File: config.mk
export PLATFORM = ihp-sg13g2
export DESIGN_NAME = transpose_ctrl
export DESIGN_NICKNAME = d
export VERILOG_FILES = /design/src/rtl/transpose_pkg.sv /design/src/rtl/transpose_ctrl_raster_cnt.sv /design/src/rtl/transpose_ctrl.sv
export SDC_FILE = /design/constraint.sdc
export NUM_CORES = 1
export LEC_CHECK = 0
export BUFFER_PORTS_ARGS = -buffer_cell sg13g2_buf_2
export CORE_AREA = 20 20 83 86
export CTS_CLUSTER_SIZE = 4
export DETAILED_ROUTE_END_ITERATION = 7
export DIE_AREA = 0 0 103 106
export GPL_ROUTABILITY_DRIVEN = 0
export PLACE_DENSITY_LB_ADDON = 0.08
export SKIP_LAST_GASP = 1
export SLEW_MARGIN = 10
export SYNTH_ARGS = -nofsm -noshare
export SYNTH_HDL_FRONTEND = slang
export SYNTH_SLANG_ARGS = --single-unit
File: constraint.sdc
create_clock -name CLK -period 1.8 [get_ports CLK]
set_clock_uncertainty 0.2 [all_clocks]
set_input_delay 0.27 -clock CLK [delete_from_list [all_inputs] [get_ports CLK]]
set_output_delay 0.27 -clock CLK [all_outputs]
set_load 0.02 [all_outputs]
File: src/rtl/transpose_pkg.sv
// Shared types and helpers for the frame-buffer transpose controller.
// Holds the FSM state encoding and the counter/address width helper.
package transpose_pkg;

  typedef enum logic [1:0] {
    FILL = 2'd0,
    RD   = 2'd1,
    EMIT = 2'd2
  } state_t;

  // Width needed to index n items; never below 1 so degenerate 1-wide dims still get a bit.
  function automatic int addr_width(input int n);
    return (n <= 1) ? 1 : $clog2(n);
  endfunction

endpackage

File: src/rtl/transpose_ctrl_raster_cnt.sv
// 2-D wrap counter: inner index runs 0..INNER_N-1, then outer advances; both wrap to 0 after last.
// Advances one step per cycle while en_i is high; last_o flags the final position combinationally.
module transpose_ctrl_raster_cnt
  import transpose_pkg::*;
#(
  parameter int INNER_N = 4,
  parameter int OUTER_N = 4,
  localparam int IW = addr_width(INNER_N),
  localparam int OW = addr_width(OUTER_N)
) (
  input  logic          CLK,
  input  logic          RESET,
  input  logic          en_i,
  output logic [IW-1:0] inner_o,
  output logic [OW-1:0] outer_o,
  output logic          last_o
);

  localparam logic [IW-1:0] INNER_MAX = IW'(INNER_N - 1);
  localparam logic [OW-1:0] OUTER_MAX = OW'(OUTER_N - 1);

  logic [IW-1:0] inner_q, inner_d;
  logic [OW-1:0] outer_q, outer_d;
  logic          inner_last;
  logic          outer_last;

  assign inner_last = (inner_q == INNER_MAX);
  assign outer_last = (outer_q == OUTER_MAX);

  always_comb begin
    inner_d = inner_q;
    outer_d = outer_q;
    if (en_i) begin
      if (inner_last) begin
        inner_d = '0;
        outer_d = outer_last ? '0 : outer_q + 1'b1;
      end else begin
        inner_d = inner_q + 1'b1;
      end
    end
  end

  always_ff @(posedge CLK or posedge RESET) begin
    if (RESET) begin
      inner_q <= '0;
      outer_q <= '0;
    end else begin
      inner_q <= inner_d;
      outer_q <= outer_d;
    end
  end

  assign inner_o = inner_q;
  assign outer_o = outer_q;
  assign last_o  = inner_last && outer_last;

endmodule

File: src/rtl/transpose_ctrl.sv
// Frame transpose: fills a buffer row-major at 1 pixel/cycle, drains column-major at 2 cycles/pixel,
// stalling in EMIT while Out1_RDY is low. TRANSPOSE_CTRL_FRAME_CNT_EN adds a frame_count output.
module transpose_ctrl
  import transpose_pkg::*;
#(
  parameter int IMG_W  = 4,
  parameter int IMG_H  = 4,
  parameter int ADDR_W = 4
) (
  input  logic              CLK,
  input  logic              RESET,
  input  logic              In1_SEND,
  input  logic [7:0]        In1_DATA,
  output logic              In1_ACK,
  input  logic              Out1_RDY,
  output logic              Out1_SEND,
  output logic [7:0]        Out1_DATA,
  output logic [15:0]       Out1_COUNT,
  output logic              mem_we,
  output logic [ADDR_W-1:0] mem_waddr,
  output logic [7:0]        mem_wdata,
  output logic [ADDR_W-1:0] mem_raddr,
  input  logic [7:0]        mem_rdata,
  output logic              frame_done,
  output logic              busy
`ifdef TRANSPOSE_CTRL_FRAME_CNT_EN
  ,
  output logic [15:0]       frame_count
`endif
);

  localparam int CW = addr_width(IMG_W);
  localparam int RW = addr_width(IMG_H);
  localparam logic [ADDR_W-1:0] ROW_STRIDE = ADDR_W'(IMG_W);

  state_t        state_q, state_d;
  logic          fill_en, drain_en;
  logic          fill_last, drain_last;
  logic [CW-1:0] fill_col;
  logic [RW-1:0] fill_row;
  logic [RW-1:0] drain_r;
  logic [CW-1:0] drain_c;

  transpose_ctrl_raster_cnt #(
    .INNER_N (IMG_W),
    .OUTER_N (IMG_H)
  ) u_fill_cnt (
    .CLK     (CLK),
    .RESET   (RESET),
    .en_i    (fill_en),
    .inner_o (fill_col),
    .outer_o (fill_row),
    .last_o  (fill_last)
  );

  transpose_ctrl_raster_cnt #(
    .INNER_N (IMG_H),
    .OUTER_N (IMG_W)
  ) u_drain_cnt (
    .CLK     (CLK),
    .RESET   (RESET),
    .en_i    (drain_en),
    .inner_o (drain_r),
    .outer_o (drain_c),
    .last_o  (drain_last)
  );

  // Handshakes are gated by RESET so nothing is accepted while the flops are held clear.
  always_comb begin
    state_d   = state_q;
    fill_en   = 1'b0;
    drain_en  = 1'b0;
    In1_ACK   = 1'b0;
    mem_we    = 1'b0;
    Out1_SEND = 1'b0;
    if (!RESET) begin
      case (state_q)
        FILL: begin
          if (In1_SEND) begin
            fill_en = 1'b1;
            In1_ACK = 1'b1;
            mem_we  = 1'b1;
            if (fill_last) state_d = RD;
          end
        end
        RD: state_d = EMIT;
        EMIT: begin
          if (Out1_RDY) begin
            drain_en  = 1'b1;
            Out1_SEND = 1'b1;
            state_d   = drain_last ? FILL : RD;
          end
        end
        default: state_d = FILL;
      endcase
    end
  end

  always_ff @(posedge CLK or posedge RESET) begin
    if (RESET) state_q <= FILL;
    else       state_q <= state_d;
  end

  assign mem_waddr  = ADDR_W'(fill_row) * ROW_STRIDE + ADDR_W'(fill_col);
  assign mem_wdata  = In1_DATA;
  assign mem_raddr  = ADDR_W'(drain_r) * ROW_STRIDE + ADDR_W'(drain_c);
  assign Out1_DATA  = Out1_SEND ? mem_rdata : 8'h00;
  assign Out1_COUNT = 16'h0001;
  assign frame_done = drain_en && drain_last;
  assign busy       = (state_q != FILL) || (fill_col != '0) || (fill_row != '0);

`ifdef TRANSPOSE_CTRL_FRAME_CNT_EN
  logic [15:0] frame_count_q;

  always_ff @(posedge CLK or posedge RESET) begin
    if (RESET)           frame_count_q <= 16'h0000;
    else if (frame_done) frame_count_q <= frame_count_q + 16'h0001;
  end

  assign frame_count = frame_count_q;
`endif

endmodule

* After elaboration in Yosys (flattened, before gate mapping)
Index checks and enable logic that the tools add are counted.
** Word-level totals
- Flip-flop bits (word level) :: 10
- Output and inout bits :: 45
** Cells by class
- $add $sub $neg :: 6
- Equal/unequal tests :: 9
- Multiplexer cells :: 16
- Bitwise gates (word level) :: 1
- Reductions and logical operators :: 12
** Operators with widths (count)
- 2-bit two-way mux :: 7
- 2-bit equality test (second input constant) :: 5
- 2-bit by 1-bit adder with 2-bit output (second input constant) :: 4
- 4-bit by 2-bit adder with 4-bit output :: 2
- 8-bit two-way mux :: 1
- 1-bit two-way mux :: 7
- 2-bit inequality test (second input constant) :: 3
- 2-bit one-hot mux with 3 select lines :: 1
- 2-bit nonzero test :: 3
- 2-bit AND reduction :: 2
- 4-bit AND reduction :: 1
- 1-bit logical AND :: 3
- 2-bit by 1-bit equality test with 1-bit output (second input constant) :: 1
- 2-bit zero test :: 1
- 1-bit logical OR :: 2
- 1-bit NOT :: 1

* Longest topological paths before layout
Gate-level depths: netlist of run 1.
- Depth after elaboration :: 5
- Depth in mapped cells :: 3

* Modules after synthesis
A second synthesis of run 1 with hierarchy kept.
** Second synthesis, totals
- Cell total of the unflattened synthesis :: 79
- Area total of the unflattened synthesis :: 1164.8 sq um
** By module, submodules not included
- transpose_ctrl_raster_cnt :: times used 2, cells an instance 13, area each 301.2 sq um, sequential area each 196.0 sq um
- transpose_ctrl :: times used 1, cells an instance 53, area each 562.5 sq um, sequential area each 98.0 sq um

* Worst setup path before layout of run 1
Ideal clock, no wire load.
- Path type :: input-to-output
- Start point :: input In1_SEND
- End point :: output mem_we
- Data arrival time :: 0.758 ns
- Data required time :: 1.330 ns
- Path slack :: 0.572 ns
- Cell stages on the path :: 3
- Cell sequence :: nor2b_1 > and2_1 > buf_1
** On the way
- Cells in the longest elaborated chain, start to end :: 3
** Ends and longest elaborated chain
- start: declaration :: RTL line transpose_ctrl.sv:12 : input logic In1_SEND,
- 1-bit two-way mux (3 in series)
- end: declaration :: RTL line transpose_ctrl.sv:19 : output logic mem_we,
No other way between the ends.

* Final worst setup path of run 1
- Start point :: register state_q[0]
- End point :: output Out1_DATA[7]
** On the way
- Cells in the longest elaborated chain, start to end :: 4
** Ends and longest elaborated chain
- start: declaration :: RTL line transpose_ctrl.sv:36 : state_t state_q, state_d;
- start signal: assignment :: RTL line transpose_ctrl.sv:101 : else state_q <= state_d;
- 2-bit equality test :: RTL line transpose_ctrl.sv:77 : case (state_q)
- 1-bit two-way mux :: RTL line transpose_ctrl.sv:77
- 1-bit two-way mux :: RTL line transpose_ctrl.sv:76 : if (!RESET) begin
- 8-bit two-way mux :: RTL line transpose_ctrl.sv:107 : assign Out1_DATA = Out1_SEND ? mem_rdata : 8'h00;
- end: declaration :: RTL line transpose_ctrl.sv:17 : output logic [7:0] Out1_DATA,
No other way between the ends.

==> impl_results.md, run 1 <==
- Worst hold margin: approximately 0.095 ns
- DP HPWL: approximately 2.3 mm
- Setup violators final: 0
- Worst r2r src: state_q[1]
- Crit path max-delay cell type: dfrbpq_1
- Max-fanout violation count: 0
- Clock root cell: buf_2
- Pre-CTS setup slack: between 0.3 and 0.4 ns
- Finished Layout Cells: between 100 and 150
- Worst Max-Slew Pin Slew: between 0.2 and 0.25 ns
- CP Buf/Inv Count: 2
- Residual DRC: 0
- Max-cap viol count: 0
- DR vias: roughly 520
- Via density: roughly 4.8
- Crit path launch type: flip-flop
- PD cells: roughly 650 mW/mm2
- Data arrival, critical path: 1.00 ns
- Site Rows: 16
- Wire length on Metal4: between 10 and 15 um
- Vias in the first global route: a little under 600
- Final Util: a little under two fifths
- DRT Metal2 WL: around 1.5 mm
- Pins Over Slew Limit: 0
- Worst skew pair latency: about 0.16 ns
- Post-CTS sizing: 0
- Delay-heaviest family, CP: simple AND/OR/NAND/NOR gates
- Total Power: approximately 0.9 mW
- Nets: between 100 and 150
- Biggest cell delay along the critical path: 0.22 ns
- Cell area after layout: around 0.0014 mm2
- R2R depth: 3
- Critical path type: flip-flop to output port
- Min cycle time layout: 1.47 ns
- Antenna Cells: 0
- Metal3 wire length: around 1.2 mm
- Area Overhead vs Synth: 21.7%
- Outcome: finished, final reports clean
- Mapped Cells: 84
- Seq cells post-synth: 10
- Final hold violations: 0
- Initial core utilization: about 31%
- R2r setup slk: between 0.7 and 0.8 ns
- First-pass GRT wire length: between 3 and 4 mm
- Placed instance area: roughly 0.0014 mm2
- TritonCTS clock tree: built
- IO Count: 65
- Final wirelength: 2.76 mm
- HP Start: u_drain_cnt.outer_o[1]
- Initial antenna violation count: 0
- Largest net degree at the start of global routing: 9
- CTS clk-pin slew, worst paths: around 0.060 ns
- Critical Path Fanout Max: 8
- CTS Buffer Depth: 2
- H-Tree Depth: 1
- Placed cells: 107
- Routed Antenna Nets: 0
- WP data required: between 1 and 1.5 ns
- Max_slew headroom: about 91%
- RR Endpoint: u_fill_cnt.outer_o[1]
- Die Ht: 106 um
- Clk sinks: 10
- CP Capture Type: output port
- Die area: roughly 0.011 mm2
- Fillcell total: 250
- Worst-path cell chain: nand2b_2, nor2_2, buf_1, and2_1, buf_2
- Unrepaired setup endpoints after global routing: false
- Final Cycle Share: between 80% and 90%
- Hold Path Depth: 1
- Tap cells: 0
- Worst hold path type: flip-flop to flip-flop
- Sequential fraction of the synthesis area: 42.2%
- Worst ir drop on vdd: about 0.0034 V
- Lkg Pwr: between 150 and 200 nW
- Fmax: just under 0.7 GHz
- Synthesized cell area: about 0.0012 mm2
- Detailed Route Iter0 Violations: 35
- Hold-fix buffers, CTS: 0
- CORE AREA: around 0.0038 mm2
- Synth cell types: 19
- Share of layout cells above drive strength 1: about a third
- Final WS setup: 0.328 ns
- Setup TNS: 0 ns
- Aggregate global routing overflow: 0
- First-pass DRT Iterations: 4
- CTS Buf Count: 3
- Port bufs: 32
- Postcts setup bufs: 0
- Tot GR Track Use: 3.60%
- Ys Warns: 1
- Post-DR wirelength/cell: roughly 25 um
- Syn Area/Cell: 13.8 um2
- Die X: 103 um
- Hold Path Sink: u_drain_cnt.outer_o[1]
-- worst reg2reg max path: stages, from the launching register on --
cell and delay, ns:
dfrbpq_1 0.22, nor2_1 0.21, nand4_1 0.17, xnor2_1 0.12
-- layout make-up --
class / instances / area [um2] / share of cell area (%)
Multi-Input combinational cell: 45 / 464 / 32.9
Sequential cell: 10 / 490 / 34.7
Tie cell: 16 / 116 / 8.22
Timing Repair Buffer: 34 / 305 / 21.6
Inverter: 2 / 10.9 / 0.770
Clock buffer: 3 / 27.2 / 1.93
-- worst max path at each step --
| stage | startpoint | endpoint | slack, ns | cells past startpoint |
|---|---|---|---|---|
| 2_1_floorplan | In1_SEND | mem_we | 0.57 | 3 |
| 3_3_place_gp | RESET | Out1_DATA[0] | 0.38 | 6 |
| 3_5_place_dp | RESET | Out1_DATA[7] | 0.36 | 6 |
| 4_1_cts | state_q[0] | Out1_DATA[7] | 0.32 | 5 |
| 5_1_grt | state_q[0] | Out1_DATA[7] | 0.23 | 5 |
| 6_report | state_q[0] | Out1_DATA[7] | 0.33 | 5 |
-- power breakdown --
part	switching [mW]	total [mW]	internal, mW
combinational	0.184	0.327	0.142
clock	0.0460	0.0793	0.0332
sequential	0.0724	0.517	0.444
total	0.303	0.922	0.620
-- kinds of logic after synthesis --
family                 Yosys count  synth area share, %
buffers and inverters           27                 16.6
flip-flops                      10                 42.2
other                            2                 1.25
XOR/XNOR                         8                 10.0
AO/OA/AOI/OAI                    2                 1.56
AND/OR/NAND/NOR                 35                 28.4
-- state kept, by name (all words and copies together), names as in the netlist --
| signal | cells |
|---|---|
| u_fill_cnt.inner_o | 2 |
| state_q | 2 |
| u_fill_cnt.outer_o | 2 |
| u_drain_cnt.outer_o | 2 |
| u_drain_cnt.inner_o | 2 |
-- per-layer routing --
layer	share of wire, %	GRT usage [%]	vias to the layer above
Metal1	-	-	288
Metal5	0	0	-
Metal2	54	8.28	229
Metal4	0.47	0.0920	0
Metal3	45	6.32	6
-- cells in the mapped netlist --
library cell,count,area share [%]
nand2_1,3,1.9
nand4_1,3,2.8
nor2b_1,3,2.3
xnor2_1,5,6.3
dfrbpq_1,10,42
xor2_1,3,3.8
and2_1,11,8.6
buf_1,25,16
nand2b_2,2,2.5
nor4_1,2,1.9
nand2b_1,1,0.78
nand3_1,5,3.9
nor2_1,2,1.3
o21ai_1,2,1.6
tiehi,1,0.63
inv_1,2,0.94
nor2_2,1,0.94
tielo,1,0.63
nor3_1,2,1.6
-- cells in the final DEF (no fill, tap or decap), drive strengths merged --
cell	n
buf	37
dfrbpq	10
tiehi	1
nand2	3
xnor2	5
nand3	5
nor3	2
xor2	3
nand4	3
tielo	15
nor2	3
nand2b	3
inv	2
and2	11
nor4	2
nor2b	3
o21ai	2
(Power assumes the default switching activity.)
==> run 2: changes to the inputs <==
==> constraint.sdc (replaced) <==
create_clock -name CLK -period 1.4 [get_ports CLK]
set_clock_uncertainty 0.2 [all_clocks]
set_input_delay 0.21 -clock CLK [delete_from_list [all_inputs] [get_ports CLK]]
set_output_delay 0.21 -clock CLK [all_outputs]
set_load 0.02 [all_outputs]
==> impl_results.md, run 2 (synthesis results as in run 1) <==
- Critical Path Fanout Max: 8 (unchanged)
- Tot GR Track Use: 3.74% (+0.13 points)
- TritonCTS clock tree: built
- Cell area after layout: 0.00143 mm2 (+1.4%)
- Global-route track usage on Metal4: 0.0920% (unchanged)
- Max_slew headroom: 91.2% (+0.41 points)
- Largest net degree at the start of global routing: 9 (unchanged)
- Unrepaired setup endpoints after global routing: false
- Outcome: finished, final reports clean
- Die X: 103 um (unchanged)
- Clock power frac: 8.5% (about the same)
- Wire length on Metal4: 13 um (unchanged)
- Worst Max-Slew Pin Slew: 0.220 ns (-0.0102 ns)
- IO Count: 65 (unchanged)
- Worst hold path type: primary input to flip-flop
- First-pass DRT Iterations: 4 (unchanged)
- Postcts setup bufs: 0 (unchanged)
- Setup TNS: 0 ns (unchanged)
- Placed cells: 107 (unchanged)
- Vias in the first global route: 574 (-2.7%)
- Routed Antenna Nets: 0 (unchanged)
- Grt peak-use layer: Metal2
- Routing usage on Metal2: 9.33% (+1.1 points)
- Internal: 0.805 mW (+30%)
- Die Ht: 106 um (unchanged)
- Max-fanout violation count: 0 (unchanged)
- Worst ir drop on vdd: 0.00489 V (+45%)
- Total Power: 1.20 mW (+30%)
- CP Capture Type: output port
- Initial core utilization: 30.8% (unchanged)
- Port bufs: 32 (unchanged)
- Reg power frac: 55.6% (-0.4 points)
- Switching Power: 0.393 mW (+30%)
- Die area: 0.0109 mm2 (unchanged)
- CTS Buffer Depth: 2 (unchanged)
- Placed instance area: 0.00139 mm2 (+0.26%)
- Global-route Metal3 utilization: 6.02% (-0.30 points)
- Area Overhead vs Synth: 23.4%
- Tap cells: 0 (unchanged)
- Commonest cells after routing, fill and taps aside: buf_2, tielo, and2_1
- Critical path type: flip-flop to output port
- Min cycle time layout: 1.33 ns
- Clock root cell: buf_2
- Fmax: roughly 0.75 GHz
- Worst skew pair latency: 0.16 ns (about the same)
- Residual DRC: 0 (unchanged)
- First-pass GRT wire length: 4.15 mm (+4.7%)
- Clk sinks: 10 (unchanged)
- DR vias: 525 (+0.38%)
- Finished Layout Cells: 110 (unchanged)
- Commonest non-fill, non-tap cell in the layout: buf_2
- Share of layout cells above drive strength 1: 37.3% (+2.7 points)
- Nets: 132 (unchanged)
- Metal3 wire length: 1.20 mm (-3.5%)
- Post-DR wirelength/cell: 25.3 um (+0.94%)
- Final hold violations: 0 (unchanged)
- Aggregate global routing overflow: 0 (unchanged)
- Power share of the combinational group: 35.9% (+0.5 points)
- Data arrival, critical path: 0.92 ns (-0.08 ns)
- Antenna Cells: 0 (unchanged)
- Switching part of the total power: 32.8% (about the same)
- WP data required: 0.99 ns (-0.34 ns)
- PD cells: 836 mW/mm2 (+28%)
- CTS Buf Count: 3 (unchanged)
- Pins Over Slew Limit: 0 (unchanged)
- Final wirelength: 2.78 mm (+0.94%)
- Max-cap viol count: 0 (unchanged)
- Crit path launch type: flip-flop
- H-Tree Depth: 1 (unchanged)
- Site Rows: 16 (unchanged)
- DP HPWL: 2.43 mm (+4.6%)
- Setup violators final: 0 (unchanged)
- Via density: 4.77 (+0.38%)
- Lkg Pwr: 149 nW (-2.8%)
- CORE AREA: 0.00377 mm2 (unchanged)
- Detailed Route Iter0 Violations: 37 (+5.7%)
- Final Cycle Share: 94.8%
- CTS clk-pin slew, worst paths: 0.06 ns (about the same)
- DRT Metal2 WL: 1.57 mm (+4.7%)
- Initial antenna violation count: 0 (unchanged)
[run 2: changes by cell type in the layout (fill, tap and decap cells not counted)]
| cell | before | now |
|---|---|---|
| buf_1 | 2 | 0 |
| buf_2 | 35 | 36 |
| buf_8 | 0 | 1 |
| dfrbpq_1 | 10 | 9 |
| dfrbpq_2 | 0 | 1 |
[run 2: power by group through the flow]
stage               Combinational, mW  Clock (mW)  Sequential (mW)
global route                    0.472       0.116            0.685
floorplan                       0.232           0            0.716
global placement                0.430           0            0.677
finish                          0.430       0.102            0.666
detailed placement              0.431           0            0.677
CTS                             0.433       0.105            0.669
[run 2: layout make-up]
type	instances	area, um2
inverter	2	10.9
multi-input combinational	45	464
sequential	10	492
timing repair buffer	34	323
clock buffer	3	27.2
tie	16	116
fill	265	2340
[run 2: final timing paths]
| path | start | to | slack (ns) | cells past startpoint |
|---|---|---|---|---|
| worst max register to register | state_q[1] | u_fill_cnt.outer_o[1] | 0.38 | 3 |
| worst min-delay path | RESET | state_q[1] | 0.03 | 2 |
| min in group asynchronous | RESET | state_q[1] | 0.15 | 2 |
| worst max-delay path | state_q[0] | Out1_DATA[7] | 0.07 | 5 |
| worst min register to register | u_drain_cnt.outer_o[1] | u_drain_cnt.outer_o[1] | 0.09 | 1 |
| max in group asynchronous | RESET | u_drain_cnt.outer_o[0] | 0.65 | 3 |
[run 2: repair_timing]
action                                 CTS  global route
endpoints found under the hold margin    0             0
setup endpoints to repair                0             8
gates resized for setup                  0             3
hold buffers                             0             0
[run 2: critical path: stages (launching register included)]
cell	delay, ns
dfrbpq_2	0.21
nand2b_2	0.14
nor2_2	0.11
buf_8	0.10
and2_1	0.08
buf_2	0.10
[run 2: routing by layer]
layer,vias up,share of wire (%)
Metal2,230,56
Metal3,6,43
Metal1,289,-
Metal5,-,0
Metal4,0,0.47
[run 2: through the flow]
stage | setup WS (ns) | hold slack, ns | util, %
2_1_floorplan | 0.292 | 0.0910 | -
3_3_place_gp | 0.145 | 0.0832 | 36.8
3_5_place_dp | 0.119 | 0.0856 | 36.8
4_1_cts | 0.0296 | 0.0394 | 37.5
5_1_grt | 0.00350 | 0.0400 | 38.0
6_report | 0.0726 | 0.0341 | 38.0
